<file path="config.mk">
export PLATFORM = ihp-sg13g2
export DESIGN_NAME = irq_ctl
export DESIGN_NICKNAME = d
export VERILOG_FILES = /design/src/rtl/irq_ctl_pkg.sv /design/src/rtl/irq_chan.sv /design/src/rtl/irq_ctl.sv
export SDC_FILE = /design/constraint.sdc
export NUM_CORES = 1
export LEC_CHECK = 0
export ABC_AREA = 1
export ABC_CLOCK_PERIOD_IN_PS = 1100
export BUFFER_PORTS_ARGS = -buffer_cell sg13g2_buf_4
export CORE_ASPECT_RATIO = 1.1
export CORE_MARGIN = 24
export CORE_UTILIZATION = 52
export DETAILED_ROUTE_END_ITERATION = 10
export PLACE_DENSITY = 0.74
export SYNTH_ARGS = -nofsm -noshare
export SYNTH_HDL_FRONTEND = slang
export SYNTH_HIERARCHICAL = 1
export SYNTH_SLANG_ARGS = --single-unit
</file>
<file path="constraint.sdc">
create_clock -name clk -period 1.1 [get_ports clk]
set_clock_uncertainty 0.15 [all_clocks]
set_input_delay 0 -clock clk [delete_from_list [all_inputs] [get_ports clk]]
set_output_delay 0 -clock clk [all_outputs]
set_load 0.05 [all_outputs]
</file>
<file path="src/rtl/irq_ctl_pkg.sv">
// rtl/irq_ctl_pkg.sv - register map, CTRL bit positions and VEC packing for irq_ctl
package irq_ctl_pkg;

    localparam logic [2:0] REG_PEND_L = 3'd0;
    localparam logic [2:0] REG_PEND_H = 3'd1;
    localparam logic [2:0] REG_MASK_L = 3'd2;
    localparam logic [2:0] REG_MASK_H = 3'd3;
    localparam logic [2:0] REG_MODE_L = 3'd4;
    localparam logic [2:0] REG_MODE_H = 3'd5;
    localparam logic [2:0] REG_VEC    = 3'd6;
    localparam logic [2:0] REG_CTRL   = 3'd7;

    localparam int CTRL_GEN     = 0;
    localparam int CTRL_NMI_SEL = 1;

    localparam int VEC_ANY     = 7;
    localparam int VEC_IDX_MSB = 3;
    localparam int VEC_IDX_LSB = 0;

    function automatic logic [7:0] vec_pack(input logic any, input logic [3:0] idx);
        logic [7:0] v;
        v = 8'h00;
        v[VEC_ANY] = any;
        v[VEC_IDX_MSB:VEC_IDX_LSB] = idx;
        return v;
    endfunction

endpackage

</file>
<file path="src/rtl/irq_chan.sv">
// rtl/irq_chan.sv - one interrupt channel: 2-flop synchroniser, edge detect, pending flop
module irq_chan
    import irq_ctl_pkg::*;
(
    input  logic clk,
    input  logic rst,
    input  logic i_src,
    input  logic i_edge,
    input  logic i_clr,
    output logic o_pend
);

    logic [1:0] r_sync;
    logic       r_lvl;
    logic       r_pend;
    logic       w_rise;

    assign w_rise = r_sync[1] & ~r_lvl;

    // Stored pending only exists in edge mode; level mode holds it at 0 so a
    // switch back to edge starts clean. A new edge beats a same-cycle clear.
    always_ff @(posedge clk or posedge rst) begin
        if (rst) begin
            r_sync <= 2'b00;
            r_lvl  <= 1'b0;
            r_pend <= 1'b0;
        end else begin
            r_sync <= {r_sync[0], i_src};
            r_lvl  <= r_sync[1];
            if (!i_edge)
                r_pend <= 1'b0;
            else if (w_rise)
                r_pend <= 1'b1;
            else if (i_clr)
                r_pend <= 1'b0;
        end
    end

    assign o_pend = i_edge ? r_pend : r_lvl;

endmodule

</file>
<file path="src/rtl/irq_ctl.sv">
// rtl/irq_ctl.sv - memory-mapped interrupt controller with priority vector and IRQ/NMI routing
module irq_ctl
    import irq_ctl_pkg::*;
#(
    parameter int N_CH        = 8,
    parameter bit NMI_DEFAULT = 1'b0
) (
    input  logic            clk,
    input  logic            RST,
    input  logic            CS,
    input  logic [2:0]      A,
    input  logic [7:0]      DI,
    input  logic            WE,
    output logic [7:0]      DO,
    input  logic [N_CH-1:0] SRC,
    output logic            IRQ,
    output logic            NMI
);

    logic [N_CH-1:0] r_mask, r_mode;
    logic [N_CH-1:0] w_pend, w_act, w_clr, w_mask_nx, w_mode_nx, w_irq_act;
    logic            r_gen, r_nmi_sel, r_irq, r_nmi;
    logic [7:0]      r_do, w_rdata;
    logic            w_wr, w_rd, w_any;
    logic [3:0]      w_idx;
    logic [15:0]     w_pend16, w_mask16, w_mode16;

    assign w_wr  = CS & WE;
    assign w_rd  = CS & ~WE;
    assign w_act = w_pend & r_mask;

    for (genvar g = 0; g < N_CH; g++) begin : g_chan
        irq_chan u_chan (
            .clk    (clk),
            .rst    (RST),
            .i_src  (SRC[g]),
            .i_edge (r_mode[g]),
            .i_clr  (w_clr[g]),
            .o_pend (w_pend[g])
        );
    end

    always_comb begin
        w_mask_nx = r_mask;
        w_mode_nx = r_mode;
        w_clr     = '0;
        for (int i = 0; i < N_CH; i++) begin
            if (w_wr && A == ((i < 8) ? REG_MASK_L : REG_MASK_H))
                w_mask_nx[i] = DI[i[2:0]];
            if (w_wr && A == ((i < 8) ? REG_MODE_L : REG_MODE_H))
                w_mode_nx[i] = DI[i[2:0]];
            w_clr[i] = w_wr && ((A == ((i < 8) ? REG_PEND_L : REG_PEND_H) && DI[i[2:0]]) ||
                                (A == REG_VEC && DI[3:0] == 4'(i)));
        end
    end

    // Scan downward so the lowest-numbered active channel is left in w_idx.
    always_comb begin
        w_any = 1'b0;
        w_idx = 4'd0;
        for (int i = N_CH - 1; i >= 0; i--) begin
            if (w_act[i]) begin
                w_any = 1'b1;
                w_idx = 4'(i);
            end
        end
    end

    always_comb begin
        w_irq_act = w_act;
        if (r_nmi_sel)
            w_irq_act[N_CH-1] = 1'b0;
    end

    always_comb begin
        w_pend16 = '0;
        w_mask16 = '0;
        w_mode16 = '0;
        w_pend16[N_CH-1:0] = w_pend;
        w_mask16[N_CH-1:0] = r_mask;
        w_mode16[N_CH-1:0] = r_mode;
    end

    always_comb begin
        w_rdata = 8'h00;
        case (A)
            REG_PEND_L: w_rdata = w_pend16[7:0];
            REG_PEND_H: w_rdata = w_pend16[15:8];
            REG_MASK_L: w_rdata = w_mask16[7:0];
            REG_MASK_H: w_rdata = w_mask16[15:8];
            REG_MODE_L: w_rdata = w_mode16[7:0];
            REG_MODE_H: w_rdata = w_mode16[15:8];
            REG_VEC:    w_rdata = vec_pack(w_any, w_idx);
            default:    w_rdata = {6'b0, r_nmi_sel, r_gen};
        endcase
    end

    always_ff @(posedge clk or posedge RST) begin
        if (RST) begin
            r_mask    <= '0;
            r_mode    <= '0;
            r_gen     <= 1'b0;
            r_nmi_sel <= NMI_DEFAULT;
            r_do      <= 8'h00;
            r_irq     <= 1'b0;
            r_nmi     <= 1'b0;
        end else begin
            r_mask <= w_mask_nx;
            r_mode <= w_mode_nx;
            if (w_wr && A == REG_CTRL) begin
                r_gen     <= DI[CTRL_GEN];
                r_nmi_sel <= DI[CTRL_NMI_SEL];
            end
            if (w_rd)
                r_do <= w_rdata;
            r_irq <= r_gen & (|w_irq_act);
            r_nmi <= r_gen & r_nmi_sel & w_act[N_CH-1];
        end
    end

    assign DO  = r_do;
    assign IRQ = r_irq;
    assign NMI = r_nmi;

endmodule

</file>
**After elaboration in Yosys (flattened, before gate mapping)**

Cells that the tools add are included.

- Flip-flop bits (word level): 60
- Input port bits: 23
- Output and inout port bits: 10
- Word-level logic and storage cells: 165

- Equality and inequality tests: 22
- Muxes and demuxes: 50
- Bitwise operators: 23
- Reductions and logical operators: 39

Operators by type and width:

| cell | number |
|---|---|
| 1-bit two-way mux | 41 |
| 8-bit case mux with 5 select lines | 1 |
| 4-bit two-way mux | 7 |
| 1-bit logical AND | 27 |
| 3-bit by 1-bit != test with 1-bit output, second input constant | 8 |
| 4-bit by 3-bit equality test with 1-bit output, second input constant | 4 |
| 1-bit bitwise AND | 13 |
| 3-bit equality test, second input constant | 4 |
| 1-bit inverter | 9 |
| 8-bit bitwise AND | 1 |
| 4-bit by 2-bit equality test with 1-bit output, second input constant | 2 |
| 1-bit logical OR | 8 |
| 8-bit OR reduction | 1 |
| 3-bit by 2-bit equality test with 1-bit output, second input constant | 2 |
| 4-bit by 1-bit equality test with 1-bit output, second input constant | 1 |
| 4-bit logical NOT | 1 |
| 3-bit by 1-bit equality test with 1-bit output, second input constant | 1 |
| 3-bit logical NOT | 1 |
| 3-bit two-way mux | 1 |
| 3-bit OR reduction | 1 |

**Logic depth before layout (Yosys ltp)**

Gate-level depths: netlist (run 1).

- Word-level depth: 11
- Gate-level depth with buffers: 12
- Gate-level depth less buffers: 12

**Hierarchy**

The synthesis (run 1) kept the hierarchy.

By module, submodules not included:

| module | instances | cells each | area an instance (um^2) | sequential area each (um^2) |
|---|---|---|---|---|
| irq_ctl | 1 | 205 | 2812.0 | 1371.7 |
| irq_chan | 8 | 12 | 257.6 | 196.0 |

**Least setup slack after synthesis (run 1)**

Ideal clock, no wire load.

- Path type: flip-flop to flip-flop
- From: reg r_mode[7]
- To: reg r_do[0] (netlist: DO[0])
- Setup time: 0.124 ns
- Data arrival time: 0.805 ns
- Required time: 0.826 ns
- Slack: 0.021 ns
- Cell stages (with the launch flop): 13
- Path buffers: 0
- Clock period less this slack: 1.079 ns
- Path through: dfrbpq_1 nand2_1 o21ai_1 nand2_1 inv_1 nand2_1 nand2_1 nand2_1 nand2_1 nand2_1 nand2_1 nand2_1 a21oi_1

- Longest elaborated chain between the ends: 11

Ends and longest elaborated chain:

| what | line | text |
|---|---|---|
| start: declaration | irq_ctl.sv:20 | `logic [N_CH-1:0] r_mask, r_mode;` |
| start signal: assignment | irq_ctl.sv:109 | `r_mode <= w_mode_nx;` |
| 1-bit two-way mux | irq_chan.sv:39 | `assign o_pend = i_edge ? r_pend : r_lvl;` |
| named net w_pend[7] | irq_ctl.sv:21 | `logic [N_CH-1:0] w_pend, w_act, w_clr, w_mask_nx, w_mode_nx, w_irq_act;` |
| 8-bit bitwise AND | irq_ctl.sv:30 | `assign w_act = w_pend & r_mask;` |
| 3-bit two-way mux | irq_ctl.sv:62 | `if (w_act[i]) begin` |
| 4-bit two-way mux (7 in series) | irq_ctl.sv:62 |  |
| 8-bit case mux with 5 select lines | irq_ctl.sv:86 | `case (A)` |
| end signal: assignment | irq_ctl.sv:115 | `r_do <= w_rdata;` |
| end: declaration | irq_ctl.sv:23 | `logic [7:0] r_do, w_rdata;` |

The timed path passes the listed nets, and every way through them passes these cells.
A chain may end at the register's enable or synchronous reset.

**Worst setup path after layout (run 1)**

- From: reg r_mode[0]
- To: reg r_do[7] (netlist: DO[7])

- Longest elaborated chain between the ends: 4

Ends and longest elaborated chain:

| what | line |
|---|---|
| 1-bit two-way mux | irq_chan.sv:39 |
| named net w_pend[0] | irq_ctl.sv:21 |
| 8-bit bitwise AND | irq_ctl.sv:30 |
| 1-bit two-way mux | irq_ctl.sv:62 |
| 8-bit case mux with 5 select lines | irq_ctl.sv:86 |

The timed path passes the listed nets, and every way through them passes these cells.

==> results of run 1 <==
stage by stage:
step / util, % / total power [mW] / setup TNS, ns / setup slack [ns] / hold slack [ns]
floorplan: - / 3.70 / 0 / 0.0212 / -0.118
global placement: 62.4 / 3.97 / -0.116 / -0.0797 / -0.0583
detailed placement: 62.4 / 3.99 / -0.143 / -0.0848 / -0.0580
CTS: 73.8 / 5.80 / -0.103 / -0.0301 / 0.0349
global route: 74.2 / 6.04 / -0.534 / -0.127 / 0.0435
finish: 74.2 / 5.79 / -0.176 / -0.0519 / 0.0417
placed cells by master (no fill, tap or decap), types with 5 or more instances in the layout:
master	instances
buf_1	50
a21oi_1	16
nand2_2	9
buf_8	17
dfrbpq_1	58
buf_4	34
nand3_1	24
a22oi_1	9
inv_1	36
dlygate4sd3_1	31
nor2_1	7
o21ai_1	30
nor3_1	5
inv_2	20
nand2_1	65
report_power, final:
part | total [mW] | switching, mW | internal [mW]
sequential | 3.35 | 0.109 | 3.24
combinational | 0.738 | 0.402 | 0.337
clock | 1.70 | 0.597 | 1.10
registers in the layout (all words and copies together), names as in the netlist:
signal and count:
IRQ 1, r_mode 8, NMI 1, r_mask 8
r_nmi_sel 1, DO 8, g_chan.u_chan/r_sync 16, r_gen 1
g_chan.u_chan/r_pend 8, g_chan.u_chan/r_lvl 8
worst max-delay path: cells and delay by family (launching register included):
| kind | cells | cell delay (ns) |
|---|---|---|
| simple gates | 2 | 0.13 |
| buf+inv | 1 | 0.06 |
| flops | 1 | 0.19 |
| compound gates | 4 | 0.49 |
timing repair:
| item | CTS | global route |
|---|---|---|
| pin swaps | 2 | 7 |
| gates resized for setup | 6 | 15 |
| endpoints found under the hold margin | 57 | 0 |
| setup buffers | 8 | 1 |
| endpoints found under the setup margin | 4 | 11 |
| hold buffers | 33 | 0 |
how the worst max path moves through the flow:
stage | endpoint | slack [ns]
after global routing | DO[1] | -0.13
after CTS | DO[1] | -0.03
after global placement | DO[7] | -0.08
final | DO[7] | -0.05
after detailed placement | DO[7] | -0.08
after floorplan | DO[0] | 0.02
cell type report:
type | instances | area [µm²]
flip-flops and latches | 60 | 2940
fillers | 400 | 2340
multi-input cells | 183 | 1610
repair buffers | 119 | 1420
clock buffers | 17 | 392
inverters | 53 | 330
clock inverters | 4 | 21.8
cells by family (layout without fill, tap and decap cells):
| group | count (synthesis) | in the layout | share of synthesized area, % |
|---|---|---|---|
| simple gates | 124 | 124 | 20.5 |
| flops | 60 | 60 | 60.3 |
| buf+inv | 58 | 193 | 7.78 |
| compound gates | 59 | 59 | 11.4 |
layer usage:
| metal | GRT usage [%] | part of all wire, % |
|---|---|---|
| Metal5 | 0 | 0 |
| Metal4 | 0 | 4.7 |
| Metal3 | 10.4 | 45 |
| Metal2 | 17.1 | 50 |
==> impl_metrics.csv, run 1 <==
group,metric,value,unit
power,powerDensity,861,nW/µm²
placed_design,placed_cells,375,
clocking,clockBufferDepth,2,
logic_synthesis,synth_seq_cells,60,
cells_and_area,final_area,6720,µm²
clocking,cts-root-buf,"buf_4",
grt,grt_pass1_vias,2524,
timing,fmax,868,MHz
worst_setup_path,cp_max_fo,4,
detailed_routing,dr.pass1.iters,4,
logic_synthesis,yosys.cell_types.count,21,
hold_path,hold_path_end,"g_chan[6].u_chan/r_sync[1]",
grt,antenna_found_initial,0,
placed_design,placed_cell_area,5650,µm²
timing,slew_violations,0,
cells_and_area,nets,457,
timing,final_hold_viol_count,0,
worst_setup_path,r2r_end,"DO[7]",
logic_synthesis,yosysMostFrequentCell,"nand2_1",
clocking,clkSinkCount,60,
timing,fin_ws,-0.0519,ns
logic_synthesis,synth_common_cells,"nand2_1 (71), dfrbpq_1 (60), inv_1 (35)",
timing,drv_fanout,1,
detailed_routing,metal2_length,4.60,mm
worst_setup_path,rr_worst_depth,7,
clocking,path_clk_slew,0.03,ns
timing,finalCriticalPeriod,1.15,ns
grt,grt.total_usage,6.68,%
logic_synthesis,syn_area_per_cell,16.2,µm²
clocking,cts_tree,"built",
detailed_routing,wl_per_cell,21.1,µm
cells_and_area,area_growth_syn_to_layout,37.8,%
logic_synthesis,ys_top_cells_by_area,"dfrbpq_1 (60%), nand2_1 (11%), o21ai_1 (5.6%), nand3_1 (4.5%), inv_1 (3.9%)",
cells_and_area,final_layout_size_suffix_gt1_share,21.6,%
placed_design,place_congestion,0.499,
timing,period_share,105,%
die,std_cell_rows,26,
logic_synthesis,synth_fp_nets,324,
logic_synthesis,yosysTopAreaCell,"dfrbpq_1",
power,peakVddDrop,8320,µV
logic_synthesis,syn_inst,301,
die,num_tap_cells,0,
logic_synthesis,synth_ff_type,"dfrbpq_1",
detailed_routing,routed-wl-metal4,433,µm
die,die_area,21000,µm²
die,pin_count,33,
logic_synthesis,ys.warnings.count,11,
die,die_y,150,µm
worst_setup_path,rr_startpoint,"r_mode[0]",
hold_path,whs_path_depth,0,
hold_path,worstHoldStart,"g_chan[6].u_chan/r_sync[0]",
worst_setup_path,cp_slowest_cell,"dfrbpq_1",
timing,setup_viol,4,
timing,rsz0062_at_grt,"yes",
logic_synthesis,yosysSeqAreaShare,60.3,%
worst_setup_path,path_cells,"o21ai_1, inv_1, o21ai_1, nor2_2, a21oi_1, nor3_1, a21oi_1",
hold_path,hold_path.class,"reg -> reg",
worst_setup_path,r2r_setup_slack,-0.05,ns
run_status,violations,"fanout limit, setup timing",
placed_design,dp_hpwl,6.82,mm
timing,timing.max_slew.rel_slack,90.9,%
worst_setup_path,required,1.15,ns
run_status,status,"complete, but fails checks",
die,die_w,140,µm
placed_design,place.port_buffers,32,
clocking,cts_made_buffers,17,
logic_synthesis,synth_top_area_share,60.3,%
die,design.core.area,9060,µm²
cells_and_area,antenna_cells,0,
grt,grt_max_degree,17,
grt,grt_pass1_wl,15.3,mm
worst_setup_path,end_kind,"flip-flop",
timing,worst_pin_slew,0.229,ns
detailed_routing,wl,9.21,mm
die,initial_utilization,53.8,%
worst_setup_path,cp-startpoint,"r_mode[0]",
power,p_leak,200,nW
logic_synthesis,syn_area,4870,µm²
detailed_routing,viasPerCell,5.60,
grt,grt-ovfl-total,0,
detailed_routing,vias,2443,
detailed_routing,drc,0,
job,cap_violations,0,
clocking,h-tree-depth,4,
detailed_routing,metal3_length,4.18,mm
cells_and_area,stdcell_count,436,
clocking,clkLatencyLatePin,0.33,ns
detailed_routing,antenna_left,0,
detailed_routing,drtIter0Drc,151,
worst_setup_path,startpoint_type,"flip-flop",
worst_setup_path,cp_slowest_stage_delay,0.19,ns
worst_setup_path,arrival,1.20,ns
worst_setup_path,path_class,"reg -> reg",
Power figures use the tool's default switching activity.
==> inputs of run 2 (changes only) <==
--- a/config.mk
+++ b/config.mk
@@ -5,7 +5,6 @@
 export SDC_FILE = /design/constraint.sdc
 export NUM_CORES = 1
 export LEC_CHECK = 0
-export ABC_AREA = 1
 export ABC_CLOCK_PERIOD_IN_PS = 1100
 export BUFFER_PORTS_ARGS = -buffer_cell sg13g2_buf_4
 export CORE_ASPECT_RATIO = 1.1
@@ -13,6 +12,7 @@
 export CORE_UTILIZATION = 52
 export DETAILED_ROUTE_END_ITERATION = 10
 export PLACE_DENSITY = 0.74
+export SKIP_CTS_REPAIR_TIMING = 1
 export SYNTH_ARGS = -nofsm -noshare
 export SYNTH_HDL_FRONTEND = slang
 export SYNTH_HIERARCHICAL = 1
==> run 2 against run 1 <==
  * The run still ends with fanout limit, setup timing unresolved
  * Flip-flop and latch count did not move
  * First-iteration DRC count fell by 8.6%
  * Synthesized area rose by 2.3%
  * Largest cell class unchanged
==> impl_metrics.csv, run 2 <==
group,metric,value,unit
run_status,status,"complete, but fails checks",
logic_synthesis,synth_common_cells,"dfrbpq_1 (60), mux2_1 (35), inv_1 (28)",
power,powerDensity,909,nW/µm²
grt,grt-ovfl-total,0,
die,design.core.area,9150,µm²
cells_and_area,largest_register,"g_chan.u_chan/r_sync",
timing,finalCriticalPeriod,1.17,ns
cells_and_area,nets,388,
timing,slew_violations,0,
detailed_routing,vias,2132,
cells_and_area,final_common_cell,"dfrbpq_1",
timing,fmax,856,MHz
detailed_routing,wl,8.96,mm
timing,timing.max_slew.rel_slack,90.2,%
logic_synthesis,syn_area,4980,µm²
worst_setup_path,cp_slowest_cell,"dfrbpq_1",
die,std_cell_rows,26,
worst_setup_path,arrival,1.23,ns
power,p_leak,214,nW
timing,fin_ws,-0.0680,ns
cells_and_area,antenna_cells,0,
logic_synthesis,yosysSeqAreaShare,59.0,%
worst_setup_path,path_class,"reg -> reg",
logic_synthesis,yosysMostFrequentCell,"dfrbpq_1",
hold_path,hold_path.class,"in -> reg",
placed_design,placed_cell_area,5630,µm²
cells_and_area,final_layout_size_suffix_gt1_share,18.5,%
timing,drv_fanout,1,
logic_synthesis,synth_top_area_share,59.0,%
logic_synthesis,yosysTopAreaCell,"dfrbpq_1",
run_status,violations,"fanout limit, setup timing",
die,die_w,141,µm
grt,grt.total_usage,5.83,%
logic_synthesis,ys_top_cells_by_area,"dfrbpq_1 (59%), mux2_1 (13%), a22oi_1 (4.6%), nand2b_1 (3.3%), inv_1 (3.1%)",
grt,grt_pass1_wl,13.2,mm
timing,hold_ws,0.000938,ns
grt,grt_pass1_vias,2076,
logic_synthesis,syn_area_per_cell,19.9,µm²
detailed_routing,dr.pass1.iters,4,
cells_and_area,area_growth_syn_to_layout,34.4,%
worst_setup_path,critPathMostFrequentCell,"a22oi_1",
timing,rsz0062_at_grt,"yes",
detailed_routing,wl_per_cell,24.4,µm
cells_and_area,final_area,6700,µm²
clocking,cts_tree,"built",
detailed_routing,antenna_left,0,
cells_and_area,final_cell_mix,"dfrbpq_1 (58), dlygate4sd3_1 (38), mux2_1 (34), buf_4 (33), inv_1 (32)",
logic_synthesis,syn_inst,250,
worst_setup_path,end_kind,"flip-flop",
die,pin_count,33,
clocking,cts_made_buffers,17,
timing,worst_pin_slew,0.247,ns
detailed_routing,viasPerCell,5.81,
die,num_tap_cells,0,
grt,grt_max_degree,17,
detailed_routing,drtIter0Drc,138,
clocking,clkSinkCount,60,
job,cap_violations,0,
worst_setup_path,required,1.16,ns
timing,period_share,106,%
worst_setup_path,cp_slowest_stage_delay,0.19,ns
worst_setup_path,cp_max_fo,4,
clocking,h-tree-depth,4,
placed_design,place_congestion,0.491,
clocking,cts-root-buf,"buf_4",
power,peakVddDrop,8290,µV
clocking,clockBufferDepth,2,
logic_synthesis,yosys.cell_types.count,26,
placed_design,place.port_buffers,32,
cells_and_area,utilization,73.2,%
grt,antenna_found_initial,0,
cells_and_area,largest_register_ffs,16,
die,die_y,151,µm
die,die_area,21300,µm²
clocking,path_clk_slew,0.03,ns
placed_design,dp_hpwl,6.39,mm
logic_synthesis,ys.warnings.count,11,
timing,final_hold_viol_count,0,
logic_synthesis,synth_seq_cells,60,
die,initial_utilization,54.5,%
detailed_routing,drc,0,
worst_setup_path,startpoint_type,"flip-flop",
timing,setup_viol,8,
clocking,clkLatencyLatePin,0.33,ns
logic_synthesis,synth_fp_nets,273,
worst_setup_path,path_cells,"mux2_1, a22oi_1, nand4_1, a22oi_1, o21ai_1",
logic_synthesis,synth_ff_type,"dfrbpq_1",
==> run 2: cell types whose count changed after synthesis, sizes merged, moves of 12 or more <==
cell    previous run  this run
nand2             74        14
mux2               0        35
inv               53        28
nand3             24         2
o21ai             30        11
nand2b             0        18
a22oi              9        21
==> run 2: kinds of logic (layout without fill, tap and decap cells) <==
| kind of cell | count (synthesis) | after routing | share of synthesized area [%] |
|---|---|---|---|
| compound gates | 46 | 46 | 10.4 |
| simple gates | 73 | 73 | 13.1 |
| buf+inv | 36 | 153 | 4.77 |
| mux | 35 | 35 | 12.7 |
| flops | 60 | 60 | 59.0 |
==> run 2: path summary, 6_finish.rpt <==
path	cells past startpoint	endpoint	startpoint	slack (ns)
hold reg to reg	0	g_chan[2].u_chan/r_sync[1]	g_chan[2].u_chan/r_sync[0]	0.04
min in group asynchronous	3	r_mode[1]	RST	0.31
hold / removal	6	DO[1]	A[1]	0.0009
setup reg to reg	5	DO[7]	r_mode[4]	-0.07
setup / recovery	5	DO[7]	r_mode[4]	-0.07
max in group asynchronous	4	r_mask[3]	RST	0.20
==> run 2: power by group <==
group	internal (mW)	switching [mW]
sequential	3.29	0.125
clock	1.10	0.618
combinational	0.510	0.443
total	4.90	1.19
==> run 2: worst max-delay path, delay by kind of cell, from the launching register on <==
| kind | cells | cell delay, ns |
|---|---|---|
| muxes | 1 | 0.17 |
| AOI/OAI and AO/OA | 3 | 0.38 |
| DFF | 1 | 0.19 |
| and+or+nand+nor | 1 | 0.16 |
==> run 2: layout make-up <==
type,count,area [µm²]
multi-input combinational,154,1810
inverter,28,152
clock inverter,4,21.8
clock buffer,17,392
timing repair buffer,104,1380
sequential,60,2940
fill,384,2450
==> run 2: per-stage QoR <==
| step | instances | setup TNS [ns] | worst slack [ns] | power [mW] |
|---|---|---|---|---|
| floorplan | 250 | 0 | 0.0296 | 3.95 |
| global placement | 304 | -0.0351 | -0.0301 | 4.24 |
| detailed placement | 304 | -0.136 | -0.0731 | 4.26 |
| CTS | 325 | -0.181 | -0.0835 | 6.00 |
| global route | 367 | -0.617 | -0.119 | 6.34 |
| finish | 367 | -0.207 | -0.0680 | 6.09 |
==> run 2: metal layers <==
layer   track usage (%)  up-vias  wire length (µm)  part of all wire, %
Metal1                -     1147                 -                    -
Metal2             15.0      943              4790                   53
Metal3             9.09       39              3840                   43
Metal4                0        3               318                  3.5
Metal5                0        -                10                 0.11
==> inputs of run 3 (changes only) <==
--- a/config.mk
+++ b/config.mk
@@ -15,5 +15,4 @@
 export SKIP_CTS_REPAIR_TIMING = 1
 export SYNTH_ARGS = -nofsm -noshare
 export SYNTH_HDL_FRONTEND = slang
-export SYNTH_HIERARCHICAL = 1
 export SYNTH_SLANG_ARGS = --single-unit
==> run 3 against run 2 <==
  * The flow still finishes with violations (fanout limit, setup timing)
  * Final cell count increased by 4.6%
  * Design area increased by 0.84%
  * Maximum frequency barely moved
  * Non-clock buffer count increased by 12
  * First-iteration DRC count up 30%
==> impl_metrics.csv, run 3 <==
group,metric,value,unit
run_status,status,"complete, but fails checks",
run_status,violations,"fanout limit, setup timing",
cells_and_area,final_cell_mix,"dfrbpq_1 (60), dlygate4sd3_1 (41), o21ai_1 (38), buf_4 (34), buf_1 (33)",
logic_synthesis,syn_area_per_cell,19.4,µm²
die,die_w,141,µm
timing,timing.max_slew.rel_slack,89.7,%
grt,grt-ovfl-total,0,
worst_setup_path,path_class,"in -> reg",
power,peakVddDrop,6320,µV
worst_setup_path,cp_max_fo,6,
power,internal_power,4.85,mW
die,design.core.area,9150,µm²
placed_design,place.port_buffers,32,
detailed_routing,viasPerCell,6.05,
job,cap_violations,0,
die,die_y,150,µm
worst_setup_path,cp-startpoint,"A[0]",
timing,final_hold_viol_count,0,
clocking,clkSinkCount,60,
logic_synthesis,synth_ff_type,"dfrbpq_1",
worst_setup_path,end_kind,"flip-flop",
worst_setup_path,required,1.15,ns
power,combPwrFrac,14.9,%
logic_synthesis,yosysMostFrequentCell,"dfrbpq_1",
grt,grt_pass1_vias,2181,
logic_synthesis,yosysTopAreaCell,"dfrbpq_1",
cells_and_area,final_layout_size_suffix_gt1_share,18.0,%
logic_synthesis,synth_fp_nets,279,
timing,slew_violations,0,
cells_and_area,nets,405,
clocking,cts_tree,"built",
placed_design,dp_hpwl,6.87,mm
placed_design,place_congestion,0.523,
die,pin_count,33,
logic_synthesis,ys.warnings.count,1,
worst_setup_path,startpoint_type,"input port",
power,p_sw,1.20,mW
cells_and_area,largest_register_ffs,16,
logic_synthesis,syn_area,4970,µm²
logic_synthesis,yosysSeqAreaShare,59.2,%
hold_path,hold_path.class,"in -> reg",
detailed_routing,antenna_left,0,
timing,fin_setup_tns,-0.0889,ns
clocking,cts-root-buf,"buf_4",
die,std_cell_rows,26,
power,p_clk_share,28.5,%
power,powerDensity,897,nW/µm²
cells_and_area,final_common_cell,"dfrbpq_1",
detailed_routing,wl_per_cell,25.3,µm
timing,setup_viol,2,
grt,antenna_found_initial,0,
timing,period_share,106,%
logic_synthesis,synth_top_area_share,59.2,%
logic_synthesis,synth_seq_cells,60,
detailed_routing,routed-wl-metal4,548,µm
clocking,clockBufferDepth,2,
cells_and_area,register_area,2940,µm²
detailed_routing,vias,2325,
logic_synthesis,ys_top_cells_by_area,"dfrbpq_1 (59%), mux2_1 (7.3%), o21ai_1 (6.9%), nand2_1 (3.7%), a22oi_1 (3.1%)",
cells_and_area,antenna_cells,0,
detailed_routing,dr.pass1.iters,4,
cells_and_area,utilization,73.8,%
detailed_routing,metal3_length,4.06,mm
die,initial_utilization,54.3,%
placed_design,placed_cell_area,5660,µm²
hold_path,worstHoldStart,"A[0]",
worst_setup_path,arrival,1.22,ns
clocking,clkLatencyLatePin,0.34,ns
detailed_routing,metal2_length,5.11,mm
timing,rsz0062_at_grt,"yes",
cells_and_area,area_growth_syn_to_layout,36.1,%
power,swShare,19.9,%
die,die_area,21200,µm²
logic_synthesis,synth_common_cells,"dfrbpq_1 (60), o21ai_1 (38), nand2_1 (25)",
die,num_tap_cells,0,
timing,fin_ws,-0.0688,ns
grt,grt_pass1_wl,14.0,mm
grt,grt.total_usage,6.16,%
logic_synthesis,syn_inst,256,
timing,worst_pin_slew,0.258,ns
worst_setup_path,rr_startpoint,"r_mode[0]",
detailed_routing,wl,9.72,mm
clocking,cts_made_buffers,17,
cells_and_area,fillers,389,
logic_synthesis,yosys.cell_types.count,26,
detailed_routing,drtIter0Drc,179,
power,p_leak,209,nW
clocking,path_clk_slew,0.03,ns
clocking,h-tree-depth,4,
cells_and_area,largest_register,"g_chan.u_chan.r_sync",
power,seqPwrFrac,56.5,%
timing,finalCriticalPeriod,1.17,ns
cells_and_area,multiInputGateArea,1840,µm²
detailed_routing,drc,0,
timing,drv_fanout,1,
grt,grt_max_degree,17,
cells_and_area,stdcell_count,384,
cells_and_area,final_area,6760,µm²
placed_design,placed_cells,321,
timing,fmax,856,MHz
## run 3: changes by cell type after synthesis, sizes merged, moves of 2 or more
cell    change
nand2      +12
a21o        +5
and3        +2
a21oi       +2
nand4       -3
nand2b      -2
mux2       -15
nor4        +5
a22oi       -7
nor2        -4
inv        -16
and4        -2
o21ai      +27
## run 3: power by group through the flow
stage	sequential (mW)	combinational [mW]	clock, mW
final	3.43	0.904	1.73
after global placement	3.44	0.787	0
after CTS	3.42	0.809	1.75
after floorplan	3.51	0.428	0
after global routing	3.45	0.984	1.85
after detailed placement	3.45	0.805	0
## run 3: final cells by class
type                    count  share of cell area, %
clock buffers              17                   5.80
repair buffers            116                   22.2
inverters                  12                  0.994
clock inverters             4                  0.322
flip-flops and latches     60                   43.5
multi-input cells         175                   27.2
## run 3: final timing paths
| path | endpoint | slack [ns] | depth (start not counted) |
|---|---|---|---|
| worst max register to register | DO[0] | -0.02 | 5 |
| worst max-delay path | DO[1] | -0.07 | 7 |
| worst min register to register | g_chan[6].u_chan.r_sync[1] | 0.04 | 0 |
| worst min-delay path | g_chan[5].u_chan.r_pend | 0.01 | 6 |
| min in group asynchronous | g_chan[6].u_chan.r_sync[0] | 0.15 | 3 |
| max in group asynchronous | DO[4] | 0.31 | 5 |
## run 3: metrics by stage
stage               power, mW  setup slack [ns]  hold WS, ns
detailed placement       4.25           -0.0304      -0.0575
global route             6.28           -0.0837       0.0133
finish                   6.06           -0.0688       0.0120
CTS                      5.99           -0.0341       -0.408
floorplan                3.94            0.0114       -0.118
global placement         4.23            0.0103      -0.0582
## run 3: logic make-up (layout without fill, tap and decap cells)
family	Yosys count	after routing	synth area share [%]
simple gates	82	82	14.9
flops	60	60	59.2
compound gates	73	73	14.6
buf+inv	21	149	3.95
mux	20	20	7.31
## run 3: critical path: stages
cell	delay (ns)
buf_4	0.07
dlygate4sd3_1	0.43
nor2_1	0.10
dlygate4sd3_1	0.39
a22oi_1	0.06
a21o_1	0.13
o21ai_1	0.04
## run 3: layer usage
| layer | vias to the layer above | part of all wire [%] | track usage (%) |
|---|---|---|---|
| Metal1 | 1209 | - | - |
| Metal2 | 1042 | 53 | 15.8 |
| Metal3 | 74 | 42 | 9.53 |
| Metal4 | 0 | 5.6 | 0.0895 |
| Metal5 | - | 0 | 0 |
